## src/rtl/kbd_pkg.sv

```systemverilog
// Shared keyboard definitions: action indices, PS/2 scan codes and the
// scan-code to one-hot action decoder used by the key event queue.
package kbd_pkg;

  localparam int NUM_ACTIONS = 9;

  localparam int ACT_L     = 0;
  localparam int ACT_R     = 1;
  localparam int ACT_U     = 2;
  localparam int ACT_D     = 3;
  localparam int ACT_PLACE = 4;
  localparam int ACT_ROT   = 5;
  localparam int ACT_SEL1  = 6;
  localparam int ACT_SEL2  = 7;
  localparam int ACT_SEL3  = 8;

  // Two codes map to each movement action (arrow key and letter key)
  localparam logic [7:0] SC_L_ARROW = 8'h6B;
  localparam logic [7:0] SC_L_ALT   = 8'h1C;
  localparam logic [7:0] SC_R_ARROW = 8'h74;
  localparam logic [7:0] SC_R_ALT   = 8'h23;
  localparam logic [7:0] SC_U_ARROW = 8'h75;
  localparam logic [7:0] SC_U_ALT   = 8'h1D;
  localparam logic [7:0] SC_D_ARROW = 8'h72;
  localparam logic [7:0] SC_D_ALT   = 8'h1B;
  localparam logic [7:0] SC_PLACE   = 8'h29;
  localparam logic [7:0] SC_ROT     = 8'h2D;
  localparam logic [7:0] SC_SEL1    = 8'h16;
  localparam logic [7:0] SC_SEL2    = 8'h1E;
  localparam logic [7:0] SC_SEL3    = 8'h26;

  typedef logic [NUM_ACTIONS-1:0] action_t;

  typedef struct packed {
    logic    valid;
    action_t onehot;
  } decode_t;

  // Auto-repeat phase of a held key: waiting for the initial delay, then periodic
  typedef enum logic {
    PH_FIRST,
    PH_PERIODIC
  } rep_phase_t;

  function automatic decode_t scan_to_action(input logic [7:0] code);
    decode_t d;
    d.valid  = 1'b1;
    d.onehot = '0;
    case (code)
      SC_L_ARROW, SC_L_ALT: d.onehot[ACT_L]     = 1'b1;
      SC_R_ARROW, SC_R_ALT: d.onehot[ACT_R]     = 1'b1;
      SC_U_ARROW, SC_U_ALT: d.onehot[ACT_U]     = 1'b1;
      SC_D_ARROW, SC_D_ALT: d.onehot[ACT_D]     = 1'b1;
      SC_PLACE:             d.onehot[ACT_PLACE] = 1'b1;
      SC_ROT:               d.onehot[ACT_ROT]   = 1'b1;
      SC_SEL1:              d.onehot[ACT_SEL1]  = 1'b1;
      SC_SEL2:              d.onehot[ACT_SEL2]  = 1'b1;
      SC_SEL3:              d.onehot[ACT_SEL3]  = 1'b1;
      default:              d.valid             = 1'b0;
    endcase
    return d;
  endfunction

endpackage

```

## src/rtl/key_event_queue_if.sv

```systemverilog
// Bundle of the key event queue's keyboard inputs and game-side outputs.
interface key_event_queue_if
  import kbd_pkg::*;
#(
  parameter int DEPTH = 8
);
  localparam int CW = $clog2(DEPTH) + 1;

  logic [7:0]    scan_code;
  logic          make_pulse;
  logic          break_pulse;
  logic          tick_en;
  logic          flush;
  logic          ev_valid;
  action_t       ev_action;
  action_t       held;
  logic [CW-1:0] fifo_count;
  logic          overflow;
  logic          any_key;

  modport master (
    output scan_code, make_pulse, break_pulse, tick_en, flush,
    input  ev_valid, ev_action, held, fifo_count, overflow, any_key
  );

  modport slave (
    input  scan_code, make_pulse, break_pulse, tick_en, flush,
    output ev_valid, ev_action, held, fifo_count, overflow, any_key
  );
endinterface

```

## src/rtl/sync_fifo.sv

```systemverilog
// Single-clock FIFO with synchronous flush. A push while full is only taken
// when a pop frees a slot in the same cycle; drop policy belongs to the caller.
module sync_fifo #(
  parameter int WIDTH = 9,
  parameter int DEPTH = 8
) (
  input  logic                   clk,
  input  logic                   rst,
  input  logic                   push_i,
  input  logic                   pop_i,
  input  logic                   flush_i,
  input  logic [WIDTH-1:0]       wdata_i,
  output logic [WIDTH-1:0]       rdata_o,
  output logic [$clog2(DEPTH):0] count_o,
  output logic                   full_o,
  output logic                   empty_o
);
  localparam int AW = $clog2(DEPTH);

  logic [AW-1:0]    wr_ptr_q;
  logic [AW-1:0]    rd_ptr_q;
  logic [AW:0]      count_q;
  logic [WIDTH-1:0] mem_q [DEPTH];
  logic             do_push;
  logic             do_pop;

  assign empty_o = (count_q == '0);
  assign full_o  = (count_q == (AW+1)'(DEPTH));
  assign do_pop  = pop_i & ~empty_o & ~flush_i;
  assign do_push = push_i & (~full_o | do_pop) & ~flush_i;
  assign rdata_o = mem_q[rd_ptr_q];
  assign count_o = count_q;

  // Pointer and occupancy tracking; pointers wrap naturally at DEPTH
  always_ff @(posedge clk or posedge rst) begin
    if (rst) begin
      wr_ptr_q <= '0;
      rd_ptr_q <= '0;
      count_q  <= '0;
    end else if (flush_i) begin
      wr_ptr_q <= '0;
      rd_ptr_q <= '0;
      count_q  <= '0;
    end else begin
      if (do_push) wr_ptr_q <= wr_ptr_q + AW'(1);
      if (do_pop)  rd_ptr_q <= rd_ptr_q + AW'(1);
      case ({do_push, do_pop})
        2'b10:   count_q <= count_q + (AW+1)'(1);
        2'b01:   count_q <= count_q - (AW+1)'(1);
        default: count_q <= count_q;
      endcase
    end
  end

  // Storage array write port
  always_ff @(posedge clk) begin
    if (do_push) mem_q[wr_ptr_q] <= wdata_i;
  end

endmodule

```

## src/rtl/key_event_queue.sv

```systemverilog
// Keyboard event path: decodes make/break codes to one-hot actions, tracks
// held keys, generates auto-repeat per action on game ticks, queues events
// and releases at most one event per game tick.
module key_event_queue
  import kbd_pkg::*;
#(
  parameter int      DEPTH        = 8,
  parameter int      REPEAT_DELAY = 15,
  parameter int      REPEAT_RATE  = 4,
  parameter action_t REPEAT_MASK  = 9'h00F,
  parameter int      CNT_W        = 6
) (
  input logic               clk,
  input logic               reset,
  key_event_queue_if.slave  kbd
);
  localparam int CW = $clog2(DEPTH) + 1;

  decode_t          dec;
  logic             new_make;
  logic             do_break;
  logic             push_req;
  logic             pop_ok;
  action_t          grant;
  action_t          push_data;
  action_t          fifo_head;
  logic [CW-1:0]    fifo_count;
  logic             fifo_full;
  logic             fifo_empty;

  action_t          held_q,    held_d;
  action_t          pending_q, pending_d;
  logic [CNT_W-1:0] cnt_q   [NUM_ACTIONS];
  logic [CNT_W-1:0] cnt_d   [NUM_ACTIONS];
  rep_phase_t       phase_q [NUM_ACTIONS];
  rep_phase_t       phase_d [NUM_ACTIONS];
  logic             ev_valid_q;
  action_t          ev_action_q;
  logic             any_key_q;
  logic             overflow_q;

  assign dec      = scan_to_action(kbd.scan_code);
  // Host typematic makes of an already-held action produce nothing
  assign new_make = kbd.make_pulse & dec.valid & ~|(dec.onehot & held_q);
  assign do_break = kbd.break_pulse & dec.valid;
  // Lowest-index pending repeat
  assign grant     = pending_q & (~pending_q + action_t'(1));
  assign push_req  = (new_make | (|pending_q)) & ~kbd.flush;
  assign push_data = new_make ? dec.onehot : grant;
  assign pop_ok    = kbd.tick_en & ~fifo_empty & ~kbd.flush;

  // Held-key tracking, repeat counters and pending-repeat bookkeeping
  always_comb begin
    held_d    = held_q;
    pending_d = pending_q;
    cnt_d     = cnt_q;
    phase_d   = phase_q;
    // A fresh make owns the push slot, so the granted repeat stays pending
    if (!new_make) pending_d = pending_q & ~grant;
    for (int unsigned a = 0; a < NUM_ACTIONS; a++) begin
      if (kbd.tick_en && held_q[a] && REPEAT_MASK[a]) begin
        if (phase_q[a] == PH_FIRST &&
            (cnt_q[a] + CNT_W'(1)) == CNT_W'(REPEAT_DELAY)) begin
          pending_d[a] = 1'b1;
          cnt_d[a]     = '0;
          phase_d[a]   = PH_PERIODIC;
        end else if (phase_q[a] == PH_PERIODIC &&
                     (cnt_q[a] + CNT_W'(1)) == CNT_W'(REPEAT_RATE)) begin
          pending_d[a] = 1'b1;
          cnt_d[a]     = '0;
        end else begin
          cnt_d[a] = cnt_q[a] + CNT_W'(1);
        end
      end
      if (do_break && dec.onehot[a]) begin
        held_d[a]    = 1'b0;
        cnt_d[a]     = '0;
        pending_d[a] = 1'b0;
      end
      if (new_make && dec.onehot[a]) begin
        held_d[a]  = 1'b1;
        cnt_d[a]   = '0;
        phase_d[a] = PH_FIRST;
      end
    end
    if (kbd.flush) pending_d = '0;
  end

  // State registers and registered event outputs
  always_ff @(posedge clk or posedge reset) begin
    if (reset) begin
      held_q      <= '0;
      pending_q   <= '0;
      for (int unsigned a = 0; a < NUM_ACTIONS; a++) begin
        cnt_q[a]   <= '0;
        phase_q[a] <= PH_FIRST;
      end
      ev_valid_q  <= 1'b0;
      ev_action_q <= '0;
      any_key_q   <= 1'b0;
      overflow_q  <= 1'b0;
    end else begin
      held_q      <= held_d;
      pending_q   <= pending_d;
      cnt_q       <= cnt_d;
      phase_q     <= phase_d;
      ev_valid_q  <= pop_ok;
      ev_action_q <= pop_ok ? fifo_head : '0;
      any_key_q   <= new_make;
      overflow_q  <= overflow_q | (push_req & fifo_full & ~pop_ok);
    end
  end

  sync_fifo #(
    .WIDTH (NUM_ACTIONS),
    .DEPTH (DEPTH)
  ) u_fifo (
    .clk     (clk),
    .rst     (reset),
    .push_i  (push_req),
    .pop_i   (kbd.tick_en),
    .flush_i (kbd.flush),
    .wdata_i (push_data),
    .rdata_o (fifo_head),
    .count_o (fifo_count),
    .full_o  (fifo_full),
    .empty_o (fifo_empty)
  );

  assign kbd.ev_valid   = ev_valid_q;
  assign kbd.ev_action  = ev_action_q;
  assign kbd.held       = held_q;
  assign kbd.fifo_count = fifo_count;
  assign kbd.overflow   = overflow_q;
  assign kbd.any_key    = any_key_q;

endmodule

```

## src/flat_wrapper.sv

```systemverilog
// flat-port wrapper written by rule: the top's interface ports become plain ports
module key_event_queue_flat import kbd_pkg::*;
#(
  parameter int      DEPTH        = 8,
  parameter int      REPEAT_DELAY = 15,
  parameter int      REPEAT_RATE  = 4,
  parameter action_t REPEAT_MASK  = 9'h00F,
  parameter int      CNT_W        = 6
)
  (clk, reset, kbd_scan_code, kbd_make_pulse, kbd_break_pulse, kbd_tick_en, kbd_flush, kbd_ev_valid, kbd_ev_action, kbd_held, kbd_fifo_count, kbd_overflow, kbd_any_key);
  key_event_queue_if #(.DEPTH(DEPTH)) kbd_i ();
  input logic clk;
  input logic reset;
  input wire logic [$bits(kbd_i.scan_code)-1:0] kbd_scan_code;
  input wire logic [$bits(kbd_i.make_pulse)-1:0] kbd_make_pulse;
  input wire logic [$bits(kbd_i.break_pulse)-1:0] kbd_break_pulse;
  input wire logic [$bits(kbd_i.tick_en)-1:0] kbd_tick_en;
  input wire logic [$bits(kbd_i.flush)-1:0] kbd_flush;
  output wire logic [$bits(kbd_i.ev_valid)-1:0] kbd_ev_valid;
  output wire logic [$bits(kbd_i.ev_action)-1:0] kbd_ev_action;
  output wire logic [$bits(kbd_i.held)-1:0] kbd_held;
  output wire logic [$bits(kbd_i.fifo_count)-1:0] kbd_fifo_count;
  output wire logic [$bits(kbd_i.overflow)-1:0] kbd_overflow;
  output wire logic [$bits(kbd_i.any_key)-1:0] kbd_any_key;
  assign kbd_i.scan_code = kbd_scan_code;
  assign kbd_i.make_pulse = kbd_make_pulse;
  assign kbd_i.break_pulse = kbd_break_pulse;
  assign kbd_i.tick_en = kbd_tick_en;
  assign kbd_i.flush = kbd_flush;
  assign kbd_ev_valid = kbd_i.ev_valid;
  assign kbd_ev_action = kbd_i.ev_action;
  assign kbd_held = kbd_i.held;
  assign kbd_fifo_count = kbd_i.fifo_count;
  assign kbd_overflow = kbd_i.overflow;
  assign kbd_any_key = kbd_i.any_key;
  key_event_queue #(.DEPTH(DEPTH), .REPEAT_DELAY(REPEAT_DELAY), .REPEAT_RATE(REPEAT_RATE), .REPEAT_MASK(REPEAT_MASK), .CNT_W(CNT_W)) u_core (.clk(clk), .reset(reset), .kbd(kbd_i));
endmodule
```

## config.mk

```make
export PLATFORM = ihp-sg13g2
export DESIGN_NAME = key_event_queue_flat
export DESIGN_NICKNAME = d
export VERILOG_FILES = /design/src/rtl/kbd_pkg.sv /design/src/rtl/key_event_queue_if.sv /design/src/rtl/sync_fifo.sv /design/src/rtl/key_event_queue.sv /design/src/flat_wrapper.sv
export SDC_FILE = /design/constraint.sdc
export NUM_CORES = 1
export LEC_CHECK = 0
export ABC_AREA = 1
export CORE_ASPECT_RATIO = 0.8
export CORE_MARGIN = 20
export CORE_UTILIZATION = 62
export CTS_BUF_LIST = sg13g2_buf_4 sg13g2_buf_8 sg13g2_buf_16
export CTS_CLUSTER_DIAMETER = 120
export DETAILED_ROUTE_END_ITERATION = 6
export DONT_BUFFER_PORTS = 1
export PLACE_DENSITY = 0.91
export SLEW_MARGIN = 40
export SYNTH_ARGS = -nofsm -noshare
export SYNTH_HDL_FRONTEND = slang
export SYNTH_SLANG_ARGS = --single-unit
```

## constraint.sdc

```tcl
create_clock -name clk -period 2.5 [get_ports clk]
set_input_delay 0.5 -clock clk [delete_from_list [all_inputs] [get_ports clk]]
set_output_delay 0.5 -clock clk [all_outputs]
set_load 0.02 [all_outputs]
```

# == After elaboration in Yosys (flattened, before gate mapping) ==
# Memory sizes are Yosys's and may differ from the RTL's.
# Index checks and enable logic that the tools add are counted.
# Widths: inputs -> output; s select.
# word_totals
word_cells,255
in_bits,14
ramBits,72
mem_count,1
out_inout_bits,25
register_bits,68
# mem_list
name,words,word_bits,rd,rd_clocked_by_memory_dff,wr,line_no,text
u_core.u_fifo.mem_q,8,9,1,0,1,sync_fifo.sv:23,logic [WIDTH-1:0] mem_q [DEPTH];
# classes
mux,93
add_sub_neg,9
n_eq_ne,29
n_reduce_logical,67
bitwise,26
# ops
op,count
$mux 6,20
$mux 1,63
$eq 8x5->1 const B,5
$reduce_bool 2->1,19
$mux 9,4
$eq 8x6->1 const B,4
$eq 8x7->1 const B,4
$logic_and 1x1->1,30
$and 9x9->9,3
$add 6x1->6 const B,4
$eq 6x3->1 const B,4
$eq 6x4->1 const B,4
$not 9->9,2
$reduce_or 9->1,2
$ne 3x3->1 const B,5
$reduce_bool 3->1,5
$reduce_or 13->1,1
$mux 3,4
$and 1x1->1,10
$add 9x1->9 const B,1
$not 1->1,8
$pmux 4 s2,1
$reduce_and 2->1,4
$reduce_or 2->1,4
other kinds (10),13

# == Logic depth before layout (Yosys ltp) ==
# Gate-level depths: netlist (run 1).
# depth
depth_word,14
mapped_depth,21
mapped_depth_nobuf,18

# == By module ==
# Synthesis (run 1) repeated with hierarchy kept, for this count alone.
# unflattened
hier_cells,903
area_unflattened_um2,13291.7
# by_module_without_submodules
module,area_per_inst_um2,seq_area_each_um2,cells_each,n_inst
sync_fifo,7287.9,4017.1,476,1
key_event_queue,6003.7,2841.4,427,1

# == Worst setup path after synthesis (run 1) ==
# Ideal clock, no wire load.
# synth_timing
path_type,input to register
startpoint,input kbd_scan_code[6]
endpoint,memory u_core.u_fifo.mem_q[7][8]
setup_ps,126
required_time_ps,2374
t_arrival_ps,1735
cell_stages,17
path_buffers,3
path_slack_ps,639
path_cell_list,nor2_2 nand3_1 nor2b_2 nand2b_1 nor2_2 nand2_2 nand3_1 buf_4 nand2_2 nand3_1 nor2_2 nand2_2 nor2_2 buf_8 buf_16 nand2_2 o21ai_1
# synth_via
elab_chain_cells,13
elab_cells_between_ends,40
classes_between,eq/ne (13); mux (13); bitwise (7); reduce/logical (7)
# synth_rtl
element,line_no,text
start: declaration,flat_wrapper.sv:14,input wire logic [$bits(kbd_i.scan_code)-1:0] kbd_scan_code;
"$eq 8x7->1, or another cell as far along",kbd_pkg.sv:49,case (code)
"$reduce_or 2->1, on equally long branches",--,
$mux 1,kbd_pkg.sv:49,
$and 9x9->9,key_event_queue.sv:44,assign new_make = kbd.make_pulse & dec.valid & ~|(dec.onehot & held_q);
$reduce_or 9->1,key_event_queue.sv:44,
$logic_not 1->1,key_event_queue.sv:44,
$and 1x1->1,key_event_queue.sv:44,
$or 1x1->1,key_event_queue.sv:48,assign push_req = (new_make | (|pending_q)) & ~kbd.flush;
$and 1x1->1,key_event_queue.sv:48,
$and 1x1->1 (2 in series),sync_fifo.sv:30,assign do_push = push_i & (~full_o | do_pop) & ~flush_i;
$mux 1,sync_fifo.sv:57,if (do_push) mem_q[wr_ptr_q] <= wdata_i;
$mux 1 (not written as such),sync_fifo.sv:57,
end: declaration,sync_fifo.sv:23,
# Parallel ways exist; a longest one is shown, timed or not.

# == Worst setup path in the final report (run 1) ==
# layout_timing
startpoint,register u_core.pending_q[2]
endpoint,memory u_core.u_fifo.mem_q[0][5]
# layout_via
elab_chain_cells,7
elab_cells_between_ends,11
classes_between,add/sub (1); mux (3); bitwise (6); reduce/logical (1)
# layout_rtl
element,line_no,text
start: declaration,key_event_queue.sv:32,"action_t pending_q, pending_d;"
start signal: assignment,key_event_queue.sv:104,pending_q <= pending_d;
$reduce_or 9->1,key_event_queue.sv:48,
$or 1x1->1,key_event_queue.sv:48,
$and 1x1->1,key_event_queue.sv:48,
$and 1x1->1 (2 in series),sync_fifo.sv:30,
$mux 1,sync_fifo.sv:57,
$mux 1 (not written as such),sync_fifo.sv:57,
# Parallel ways exist; a longest one is shown, timed or not.

==> summary.md, run 1 <==
| Metric | Value |
|---|---|
| Status | complete, but fails checks |
| Failing checks | max-fanout violations |
| Seq cells post-synth | 140 |
| Max incr delay on CP | ~0.23 ns |
| Die X | between 200 and 250 um |
| Final period utilization | 0.837 |
| Worst Max-Slew Pin Slew | 0.639 ns |
| Share of the synthesized area in the top cell type | 0.518 |
| Seq/Total Area, Yosys | 0.518 |
| GRT busiest layer | Metal2 |
| Vias in the first global route | roughly 6300 |
| Xor/xnor share of the synthesized area | 0.0132 |
| Crit end category | flop |
| Drt first pass iters | 5 |
| Hold path startpoint | kbd_flush |
| Worst-path clk slew | ~0.030 ns |
| Drc violations | 0 |
| Largest family of logic cells by synthesized area | simple AND/OR/NAND/NOR gates |
| Starting density of the core | 0.650 |
| Power Density | approximately 440 mW/mm2 |
| Synth cell count leaders | 140 x dfrbpq_1, 122 x nand2_1, 108 x inv_1 |
| WP data required | 2.74 ns |
| # Taps | 0 |
| Sink of the worst hold path | u_core.pending_q[0] |
| # Max-Cap Violations | 0 |
| Synth Warn # | 1 |
| WP data arrival | about 2.3 ns |
| Num CTS Buffers | 49 |
| Most frequent cell after synthesis | dfrbpq_1 |
| Antenna viol nets, final | 0 |
| Achievable Freq | about 0.48 GHz |
| Remaining Overflow, GRT | 0 |
| Root Driver | buf_8 |
| Post-Syn Instances | about 850 |
| Ports | 39 |
| Simple-gate share of the synthesized area | 0.237 |
| Die footprint | around 0.035 mm2 |
| Synth top area cells | dfrbpq_1 52%, nand2_1 6.7%, o21ai_1 5.2%, inv_1 4.4%, a21oi_1 4.4% |
| CTS sink cnt | 140 |
| Metal3 Use GR | 0.164 |
| Detailed-route via count | around 6200 |
| N_diodes | 0 |
| HP Class | in2reg |
| Synth unique cells | 35 |
| Critical path cell sequence | nor3_1 > nand2b_1 > nor4_1 > nand2_1 > nor2_1 > nand2_2 > nand3_1 > nor2_2 > nand3_1 > buf_1 > buf_1 > mux2_1 |
| Final setup violating endpoints | 0 |
| Rel. slew slack | 0.745 |
| Layout area overhead | 14.5% |
| H-Tree Depth | 5 |
| Period minus WS final | approximately 2.1 ns |
| Clock buffer depth | 3 |
| Fin. Hold Viols | 0 |
| Worst skew pair latency | approximately 0.37 ns |
| GRT Total Usage | 0.100 |
| Post-synthesis compound-gate area fraction | 0.122 |
| Fill count | 859 |
| Post-route clock skew | 0.00857 ns |
| Core area | ~0.020 mm2 |
| Total Wirelength | ~26 mm |
| Reg2reg setup slack | 0.41 ns |
| Maximum vdd ir drop | just over 0.006 V |
| Die height | 171 um |
| Syn_area_per_cell | 15.5 um2 |
| Setup_tns | 0 ns |
| R2R cell count | 12 |
| # hold bufs at CTS | 0 |
| Initial drt markers | 381 |
| First-pass GRT wire length | slightly above 40 mm |
| WHS Path Cells | 1 |
| RSZ-0062 raised after global routing | false |
| Postcts setup bufs | 0 |
| Nets@finish | roughly 1000 |
| Post-cts resize count | 0 |
| Crit path kind | reg2reg |
| Max-fanout violation count | 1 |
| Crit Path Max Fanout | 6 |
| Share of layout cells above drive strength 1 | 0.104 |
| FP Rows | 33 |
| Reg2reg start | u_core.pending_q[2] |
| Routing usage on Metal4 | 0.00389 |
| DR vias/cell | 6.26 |
| Startpoint types | flop |
| CTS tree | built |
| Cell area after synthesis | 0.0132 mm2 |
| Metal2 usage in global routing | 0.242 |
| Crit-path slowest cell | nor4_1 |
| Initial antenna violation count | 0 |
| Power Total | approximately 6.7 mW |
| Largest net degree at the start of global routing | 17 |
| GPL Wtd Cong | just over 0.5 |
| Mux contribution to synthesized area | 0.0219 |
| Primary FF master, synth | dfrbpq_1 |
| Slew Viols, Final | 0 |
| Critical R2R Capture | u_core.u_fifo.mem_q[0][5] |
| Cell taking the most area after synthesis | dfrbpq_1 |
| Static Leak | ~430 nW |
| Detailed placer's ending HPWL | between 15 and 20 mm |
| Port Buf Inserts | 0 |
| Routed WL per cell | 25.6 um |
| Core Util, Final | 0.744 |
cells by family after synthesis:
family,count (synthesis)
XOR/XNOR,12
other,1
multiplexers,16
flip-flops,140
buffers and inverters,149
AO/OA/AOI/OAI,167
AND/OR/NAND/NOR,369
critical path, delay by kind of cell (launching register included):
family,cells,cell delay [ns]
and+or+nand+nor,9,1.23
buffers and inverters,2,0.35
DFF,1,0.19
muxes,1,0.19
registers in the layout, indices dropped and copies added (netlist names):
register	flops
u_core.u_fifo.mem_q	72
u_core.kbd.held	9
u_core.u_fifo.wr_ptr_q	3
u_core.pending_q	9
u_core.u_fifo.rd_ptr_q	3
u_core.kbd.ev_action	9
u_core.cnt_q	24
u_core.kbd.ev_valid	1
u_core.u_fifo.count_o	4
u_core.kbd.any_key	1
u_core.kbd.overflow	1
u_core.phase_q	4
routing by layer:
metal | wire [um] | part of all wire
Metal2 | 12400 | 0.48
Metal3 | 11600 | 0.46
Metal4 | 1490 | 0.058
Metal5 | 38 | 0.0015
layout by cell type (no fill, tap or decap):
master	n
nor3_1	24
a21oi_1	64
o21ai_1	76
nor2_2	22
a221oi_1	2
nand2_1	122
nor4_1	4
buf_8	33
and2_1	1
buf_4	1
nand4_1	9
a21oi_2	6
inv_4	3
inv_2	4
xor2_1	4
nor2_1	72
nand2b_1	25
buf_1	42
tiehi	72
nand2_2	13
xnor2_1	8
a21o_1	10
nand3_1	59
mux2_1	16
a22oi_1	9
or2_1	1
nor3_2	1
buf_2	2
nand3b_1	1
inv_1	120
buf_16	16
nor2b_1	2
dfrbpq_1	140
nor2b_2	3
and3_1	10
where the power goes:
part,total (mW),switching (mW),internal (mW)
clock,2.73,0.824,1.91
sequential,3.32,0.108,3.21
combinational,0.657,0.432,0.224
worst max path at each step:
stage | from | to | slack, ns | depth (start not counted)
6_report | u_core.pending_q[2] | u_core.u_fifo.mem_q[0][5] | 0.41 | 12
5_1_grt | u_core.pending_q[1] | u_core.u_fifo.mem_q[0][5] | 0.35 | 12
4_1_cts | u_core.pending_q[2] | u_core.u_fifo.mem_q[0][5] | 0.50 | 12
3_5_place_dp | kbd_scan_code[4] | u_core.u_fifo.mem_q[1][8] | 0.20 | 16
3_3_place_gp | kbd_scan_code[2] | u_core.u_fifo.mem_q[1][4] | 0.31 | 16
2_1_floorplan | reset | u_core.cnt_q[30] | 0.60 | 1
cell type report:
| cell class | count | area (um2) | share of cell area |
|---|---|---|---|
| flip-flops and latches | 140 | 6860 | 0.453 |
| tie cells | 72 | 523 | 0.0345 |
| clock inverters | 12 | 65.3 | 0.00431 |
| multi-input cells | 564 | 5220 | 0.344 |
| inverters | 115 | 650 | 0.0429 |
| repair buffers | 45 | 337 | 0.0223 |
| clock buffers | 49 | 1500 | 0.0993 |
stage by stage:
step	area, um2	instances	hold WS [ns]	setup slack, ns
finish	15200	997	0.200	0.408
CTS	15200	997	0.197	0.503
floorplan	13800	925	0.265	0.604
detailed placement	13600	936	0.282	0.204
global route	15200	997	0.192	0.352
global placement	13600	936	0.276	0.309
Note: power is estimated with default switching activity, not from simulation.
==> run 2: changes to the inputs <==
==> constraint.sdc (replaced) <==
create_clock -name clk -period 2.1 [get_ports clk]
set_input_delay 0.42 -clock clk [delete_from_list [all_inputs] [get_ports clk]]
set_output_delay 0.42 -clock clk [all_outputs]
set_load 0.02 [all_outputs]
==> run 2 against run 1 <==
Against the previous run: the flow still finishes with violations (max-fanout violations); flip-flop and latch count unchanged; clock-buffer cell count unchanged; non-clock buffer count up 13; core utilization up 0.57 points; die area unchanged; worst setup slack worse by 0.26 ns; final area up 0.77%; combinational power up 18%; sequential power up 19%; hold slack worse by 0.086 ns; first-iteration DRC count down 7.1%; power up 19%; highest routed layer unchanged.
==> summary.md, run 2 (same netlist as run 1, synthesis figures left out) <==
| Metric | Value |
|---|---|
| Initial drt markers | 354 (was 381) |
| Crit end category | flop (unchanged) |
| Die X | 203 um (unchanged) |
| Setup_tns | 0 ns (unchanged) |
| Crit path kind | in2reg (was reg2reg) |
| Power Total | 7.97 mW (was 6.71 mW) |
| Crit Path Max Fanout | 6 (unchanged) |
| # Taps | 0 (unchanged) |
| Layout area overhead | 15.4% (was 14.5%) |
| Achievable Freq | approximately 0.51 GHz |
| Routed wl Metal4 | 1.37 mm (was 1.49 mm) |
| Most common cell after layout, fill and taps aside | dfrbpq_1 (unchanged) |
| Nets@finish | 1014 (was 1001) |
| HP Class | in2reg (unchanged) |
| # Max-Cap Violations | 0 (unchanged) |
| WL Metal3 | 11.4 mm (was 11.6 mm) |
| Slew Viols, Final | 0 (unchanged) |
| Placed Area | 0.0137 mm2 (was 0.0136 mm2) |
| Reg2reg start | u_core.pending_q[2] (unchanged) |
| Worst-path clk slew | 0.02 ns (was 0.03 ns) |
| Root Driver | buf_8 (unchanged) |
| Fin. Hold Viols | 0 (unchanged) |
| CTS tree | built (unchanged) |
| Sink of the worst hold path | u_core.u_fifo.rd_ptr_q[2] (was u_core.pending_q[0]) |
| Total Wirelength | 25.4 mm (was 25.5 mm) |
| Hold path startpoint | kbd_flush (unchanged) |
| Maximum vdd ir drop | 0.00489 V (was 0.00614 V) |
| Share of layout cells above drive strength 1 | 0.112 (was 0.104) |
| H-Tree Depth | 5 (unchanged) |
| Drc violations | 0 (unchanged) |
| RSZ-0062 raised after global routing | false (unchanged) |
| Largest Register | u_core.u_fifo.mem_q (unchanged) |
| Post-route cell area | 0.0153 mm2 (was 0.0152 mm2) |
| Largest registers | u_core.u_fifo.mem_q (72), u_core.cnt_q (24) (unchanged) |
| GPL Wtd Cong | 0.507 (about the same) |
| Worst skew pair latency | 0.37 ns (about the same) |
| Largest register FFs | 72 (unchanged) |
| Clock buffer depth | 3 (unchanged) |
| Largest net degree at the start of global routing | 17 (unchanged) |
| Routing usage on Metal4 | 0.00286 (was 0.00389) |
| Drt first pass iters | 4 (was 5) |
| Static Leak | 436 nW (was 430 nW) |
| Detailed-route via count | 6275 (was 6246) |
| Final period utilization | 0.928 |
| Ports | 39 (unchanged) |
| Routed WL per cell | 25.1 um (was 25.6 um) |
| Power Density | 522 mW/mm2 (was 442 mW/mm2) |
| Initial antenna violation count | 0 (unchanged) |
| Final WS setup | 0.151 ns (was 0.408 ns) |
| Rel. slew slack | 0.782 (was 0.745) |
| Status | complete, but fails checks (unchanged) |
| Failing checks | max-fanout violations (unchanged) |
| Period minus WS final | 1.95 ns |
| Die height | 171 um (unchanged) |
| DRT Metal2 WL | 12.5 mm (was 12.4 mm) |
| WHS | 0.115 ns (was 0.200 ns) |
| Remaining Overflow, GRT | 0 (unchanged) |
| Post-route clock skew | 0.0100 ns (was 0.00857 ns) |
| WP data required | 2.33 ns (was 2.74 ns) |
| WHS Path Cells | 1 (unchanged) |
| R2R cell count | 13 (was 12) |
| Detailed placer's ending HPWL | 17.6 mm (was 18.1 mm) |
| DP Worst Slack | -0.0620 ns (was 0.204 ns) |
| Metal3 Use GR | 0.160 (was 0.164) |
| GRT busiest layer | Metal2 (unchanged) |
| Metal2 usage in global routing | 0.248 (was 0.242) |
| Most frequent cells in the layout | 140 x dfrbpq_1, 122 x nand2_1, 120 x inv_1, 76 x o21ai_1 (unchanged) |
| Startpoint types | input pin (was flop) |
| WP data arrival | 2.18 ns (was 2.33 ns) |
| Starting density of the core | 0.650 (unchanged) |
| Die footprint | 0.0347 mm2 (unchanged) |
| FP Rows | 33 (unchanged) |
| # hold bufs at CTS | 0 (unchanged) |
| Reg2reg setup slack | 0.16 ns (was 0.41 ns) |
| Num CTS Buffers | 49 (unchanged) |
| CTS sink cnt | 140 (unchanged) |
| Final setup violating endpoints | 0 (unchanged) |
| DR vias/cell | 6.21 (was 6.26) |
| First-pass GRT wire length | 40.6 mm (was 40.7 mm) |
| Vias in the first global route | 6205 (was 6316) |
| Antenna viol nets, final | 0 (unchanged) |
| Port Buf Inserts | 0 (unchanged) |
| N_diodes | 0 (unchanged) |
| GRT Total Usage | 0.100 (about the same) |
| Critical R2R Capture | u_core.u_fifo.mem_q[5][2] (was u_core.u_fifo.mem_q[0][5]) |
| Max-fanout violation count | 1 (unchanged) |
| Core area | 0.0204 mm2 (unchanged) |
| Worst Max-Slew Pin Slew | 0.546 ns (was 0.639 ns) |
run 2: area by class of cell:
type	count	area (um2)
Fill cell	800	5090
Tie cell	72	523
Timing Repair Buffer	58	454
Clock inverter	12	65.3
Clock buffer	49	1500
Sequential cell	140	6860
Inverter	115	650
Multi-Input combinational cell	564	5220
run 2: worst max path at each step:
stage,from,endpoint,slack [ns],cells past startpoint
finish,kbd_scan_code[6],u_core.u_fifo.mem_q[3][2],0.15,16
global route,u_core.pending_q[2],u_core.u_fifo.mem_q[1][0],0.01,12
CTS,u_core.pending_q[2],u_core.u_fifo.count_o[3],0.16,13
detailed placement,kbd_scan_code[6],u_core.u_fifo.mem_q[3][2],-0.06,17
global placement,kbd_scan_code[7],u_core.u_fifo.mem_q[1][0],0.02,16
floorplan,reset,u_core.cnt_q[30],0.28,1
run 2: layer usage:
layer / share of wire / up-vias
Metal4: 0.054 / 7
Metal1: - / 3140
Metal5: 0.0032 / -
Metal2: 0.49 / 2872
Metal3: 0.45 / 256
run 2: timing repair:
item / 4_1_cts / 5_1_grt
resized for setup: 0 / 1
setup buffers: 0 / 2
hold endpoints to repair: 0 / 0
endpoints found under the setup margin: 0 / 5
run 2: per-stage QoR:
stage | utilization | cells
after floorplan | - | 925
after global placement | 0.672 | 947
after detailed placement | 0.672 | 947
after CTS | 0.749 | 1008
after global routing | 0.750 | 1010
final | 0.750 | 1010
run 2: critical path: stages:
cell and delay [ns]:
nor2_2 0.09, nand3_1 0.15, nor2b_2 0.13, nand2b_1 0.11
nor2_2 0.04, nand2_2 0.04, nand3_1 0.12, buf_4 0.13
nand2_2 0.04, nand3_1 0.16, nor2_2 0.17, nand2_2 0.11
nor2_2 0.12, buf_1 0.19, nor2_1 0.07, a21oi_2 0.08
run 2: power breakdown:
group          switching [mW]  internal [mW]
registers               0.127           3.82
clock network           0.977           2.27
logic                   0.501          0.271
==> run 3: changes to the inputs <==
--- a/config.mk
+++ b/config.mk
@@ -7,7 +7,6 @@
 export LEC_CHECK = 0
 export ABC_AREA = 1
 export CORE_ASPECT_RATIO = 0.8
-export CORE_MARGIN = 20
 export CORE_UTILIZATION = 62
 export CTS_BUF_LIST = sg13g2_buf_4 sg13g2_buf_8 sg13g2_buf_16
 export CTS_CLUSTER_DIAMETER = 120
@@ -17,4 +16,5 @@
 export SLEW_MARGIN = 40
 export SYNTH_ARGS = -nofsm -noshare
 export SYNTH_HDL_FRONTEND = slang
+export SYNTH_HIERARCHICAL = 1
 export SYNTH_SLANG_ARGS = --single-unit
==> run 3 against run 2 <==
Against the previous run: the run still ends with max-fanout violations unresolved; final area up 2.1%; sequential share of layout area shrank 0.94 points; combinational power grew 20%; register-to-register slack worse by 0.02 ns; core utilization decreased by 0.65 points; area after synthesis up 0.41%; final cell count grew 5.8%; non-clock buffer count rose by 4; clock skew shrank 0.0044 ns; routed wire length fell by 5.2%; critical path type is now reg2reg; largest power group unchanged; highest routed layer unchanged.
==> summary.md, run 3 <==
| Metric | Value |
|---|---|
| Vias in the first global route | 6236 (was 6205) |
| Static Leak | 453 nW (was 436 nW) |
| Largest net degree at the start of global routing | 17 (unchanged) |
| Slew Viols, Final | 0 (unchanged) |
| Crit-path slowest cell | dfrbpq_1 (was buf_1) |
| Post-route clock skew | 0.00556 ns (was 0.0100 ns) |
| Initial drt markers | 454 (was 354) |
| Root Driver | buf_8 (unchanged) |
| Worst Max-Slew Pin Slew | 0.267 ns (was 0.546 ns) |
| Synth Warn # | 5 (was 1) |
| Worst-path clk slew | 0.03 ns (was 0.02 ns) |
| Port Buf Inserts | 0 (unchanged) |
| WP data required | 2.34 ns (was 2.33 ns) |
| Seq cells post-synth | 140 (unchanged) |
| R2R cell count | 20 (was 13) |
| Synth top area cells | dfrbpq_1 52%, nand2_1 8.6%, o21ai_1 8.2%, inv_1 4.9%, nor2_1 4.8% (was dfrbpq_1 52%, nand2_1 6.7%, o21ai_1 5.2%, inv_1 4.4%, a21oi_1 4.4%) |
| Detailed placer's ending HPWL | 17.3 mm (was 17.6 mm) |
| Final period utilization | 0.933 (was 0.928) |
| Detailed-route via count | 6319 (was 6275) |
| Most frequent cells in the layout | 157 x nand2_1, 140 x dfrbpq_1, 132 x inv_1, 120 x o21ai_1, 86 x nor2_1 (was 140 x dfrbpq_1, 122 x nand2_1, 120 x inv_1, 76 x o21ai_1) |
| Synth cell count leaders | 157 x nand2_1, 140 x dfrbpq_1, 120 x inv_1, 120 x o21ai_1, 87 x nor2_1 (was 140 x dfrbpq_1, 122 x nand2_1, 108 x inv_1) |
| Ports | 39 (unchanged) |
| Num CTS Buffers | 49 (unchanged) |
| Crit path kind | reg2reg (was in2reg) |
| Seq/Total Area, Yosys | 0.516 (was 0.518) |
| Worst skew pair latency | 0.37 ns (about the same) |
| Failing checks | max-fanout violations (unchanged) |
| Final setup violating endpoints | 0 (unchanged) |
| Most frequent cell after synthesis | nand2_1 (was dfrbpq_1) |
| WP data arrival | 2.20 ns (was 2.18 ns) |
| Routed wl Metal4 | 1.02 mm (was 1.37 mm) |
| Most common cell after layout, fill and taps aside | nand2_1 (was dfrbpq_1) |
| Starting density of the core | 0.634 (was 0.650) |
| Crit end category | flop (unchanged) |
| # hold bufs at CTS | 0 (unchanged) |
| Die height | 166 um (was 171 um) |
| Layout area overhead | 17.3% (was 15.4%) |
| Achievable Freq | 0.511 GHz (was 0.513 GHz) |
| Fin. Hold Viols | 0 (unchanged) |
| Cell taking the most area after synthesis | dfrbpq_1 (unchanged) |
| Max incr delay on CP | 0.19 ns (about the same) |
| DRT Metal2 WL | 11.9 mm (was 12.5 mm) |
| Post-synthesis compound-gate area fraction | 0.143 (was 0.122) |
| CTS sink cnt | 140 (unchanged) |
| CTS tree | built (unchanged) |
| H-Tree Depth | 5 (unchanged) |
| Core area | 0.0210 mm2 (was 0.0204 mm2) |
| DR vias/cell | 5.91 (was 6.21) |
| Rel. slew slack | 0.894 (was 0.782) |
| Crit Path Max Fanout | 4 (was 6) |
| WHS | 0.111 ns (was 0.115 ns) |
| Period minus WS final | 1.96 ns (was 1.95 ns) |
| Drc violations | 0 (unchanged) |
| Xor/xnor share of the synthesized area | 0.0153 (was 0.0132) |
| Startpoint types | flop (was input pin) |
| Die footprint | 0.0330 mm2 (was 0.0347 mm2) |
| Synth unique cells | 36 (was 35) |
| Largest registers | u_core/u_fifo/mem_q (72), u_core/cnt_q (24) (was u_core.u_fifo.mem_q (72), u_core.cnt_q (24)) |
| Share of layout cells above drive strength 1 | 0.108 (was 0.112) |
| Nets@finish | 1073 (was 1014) |
| GPL Wtd Cong | 0.495 (was 0.507) |
| Largest Register | u_core/u_fifo/mem_q (was u_core.u_fifo.mem_q) |
| First-pass GRT wire length | 38.5 mm (was 40.6 mm) |
| Antenna viol nets, final | 0 (unchanged) |
| Max-fanout violation count | 1 (unchanged) |
| FP Rows | 34 (was 33) |
| # Taps | 0 (unchanged) |
| Remaining Overflow, GRT | 0 (unchanged) |
| Total Wirelength | 24.0 mm (was 25.4 mm) |
| Largest family of logic cells by synthesized area | simple AND/OR/NAND/NOR gates (unchanged) |
| Largest register FFs | 72 (unchanged) |
| Mux contribution to synthesized area | 0.00546 (was 0.0219) |
| Die X | 199 um (was 203 um) |
| Maximum vdd ir drop | 0.0188 V (was 0.00489 V) |
| WL Metal3 | 11.1 mm (was 11.4 mm) |
| Status | complete, but fails checks (unchanged) |
| Share of the synthesized area in the top cell type | 0.516 (was 0.518) |
| HP Class | in2reg (unchanged) |
| Syn_area_per_cell | 14.7 um2 (was 15.5 um2) |
| N_diodes | 0 (unchanged) |
| Initial antenna violation count | 0 (unchanged) |
| WHS Path Cells | 1 (unchanged) |
| Power Total | 8.38 mW (was 7.97 mW) |
| Drt first pass iters | 4 (unchanged) |
| Routed WL per cell | 22.5 um (was 25.1 um) |
| # Max-Cap Violations | 0 (unchanged) |
| Power Density | 537 mW/mm2 (was 522 mW/mm2) |
| Simple-gate share of the synthesized area | 0.243 (was 0.237) |
| Post-Syn Instances | 903 (was 854) |
| GRT Total Usage | 0.0985 (was 0.100) |
| Critical path cell sequence | nor2_1 > nand2b_1 > nor2_1 > inv_1 > nor2_1 > inv_1 > nor2_2 > nand2b_1 > nor3_2 > a21oi_2 > buf_1 > inv_1 > nand4_1 > buf_2 > nand2_1 > nor2b_1 > nand2_1 > nand2_1 > nand2_1 > nor2_1 (was nor2_2 > nand3_1 > nor2b_2 > nand2b_1 > nor2_2 > nand2_2 > nand3_1 > buf_4 > nand2_2 > nand3_1 > nor2_2 > nand2_2 > nor2_2 > buf_1 > nor2_1 > a21oi_2) |
| Primary FF master, synth | dfrbpq_1 (unchanged) |
| Clock buffer depth | 3 (unchanged) |
| Cell area after synthesis | 0.0133 mm2 (was 0.0132 mm2) |
[run 3: changes by cell type in the layout (fill, tap and decap cells not counted), moves of 12 or more]
cell	before	now
o21ai_1	76	120
nand2_1	122	157
inv_1	120	132
nor2b_1	2	19
nor2_1	72	86
mux2_1	16	4
nand3_1	59	30
[run 3: report_power, final]
part / internal [mW] / switching (mW) / total, mW
logic: 0.380 / 0.544 / 0.924
clock network: 2.27 / 0.971 / 3.24
registers: 4.00 / 0.209 / 4.21
total: 6.66 / 1.72 / 8.38
[run 3: through the flow]
step | area (um2) | instances | util | setup TNS (ns) | worst slack, ns
final | 15600 | 1069 | 0.744 | 0 | 0.141
after global routing | 15600 | 1069 | 0.744 | -0.0390 | -0.0351
after CTS | 15600 | 1067 | 0.742 | 0 | 0.0769
after detailed placement | 14000 | 1006 | 0.667 | 0 | 0.00953
after global placement | 14000 | 1006 | 0.667 | 0 | 0.0837
after floorplan | 13800 | 974 | - | 0 | 0.0713
[run 3: kinds of logic (layout without fill, tap and decap cells)]
| family | after synthesis | count (layout) |
|---|---|---|
| DFF | 140 | 140 |
| muxes | 4 | 4 |
| buffers and inverters | 153 | 248 |
| xor gates and xnor gates | 14 | 14 |
| and+or+nand+nor | 387 | 387 |
| other | 1 | 72 |
| AOI/OAI and AO/OA | 204 | 204 |
[run 3: per-layer routing]
| layer | share of wire | GRT usage |
|---|---|---|
| Metal5 | 0.00021 | 0 |
| Metal4 | 0.042 | 0.00264 |
| Metal3 | 0.46 | 0.167 |
| Metal2 | 0.50 | 0.230 |
[run 3: final timing paths]
| kind | from | endpoint | slack (ns) |
|---|---|---|---|
| worst min-delay path | kbd_flush | u_core/pending_q[0] | 0.11 |
| worst min register to register | u_core/u_fifo/mem_q[3][0] | u_core/u_fifo/mem_q[3][0] | 0.29 |
| worst max-delay path | u_core/pending_q[1] | u_core/u_fifo/count_o[3] | 0.14 |
| worst max register to register | u_core/pending_q[1] | u_core/u_fifo/count_o[3] | 0.14 |
| max in group asynchronous | reset | u_core/pending_q[7] | 1.23 |
| min in group asynchronous | reset | u_core/u_fifo/count_o[0] | 0.28 |
[run 3: final cells by class]
type | count | area [um2]
Clock buffer | 49 | 1500
Clock inverter | 12 | 65.3
Tie cell | 72 | 523
Inverter | 125 | 704
Multi-Input combinational cell | 609 | 5410
Timing Repair Buffer | 62 | 530
Fill cell | 860 | 5380
Sequential cell | 140 | 6860
[run 3: worst max-delay path: cells and delay by family, from the launching register on]
kind / cells / cell delay (ns)
buf+inv: 5 / 0.39
compound gates: 1 / 0.10
simple gates: 14 / 1.14
flops: 1 / 0.19
[run 3: timing repair]
action	4_1_cts	5_1_grt
setup buffers	0	2
resized for setup	0	2
setup endpoints to repair	0	3
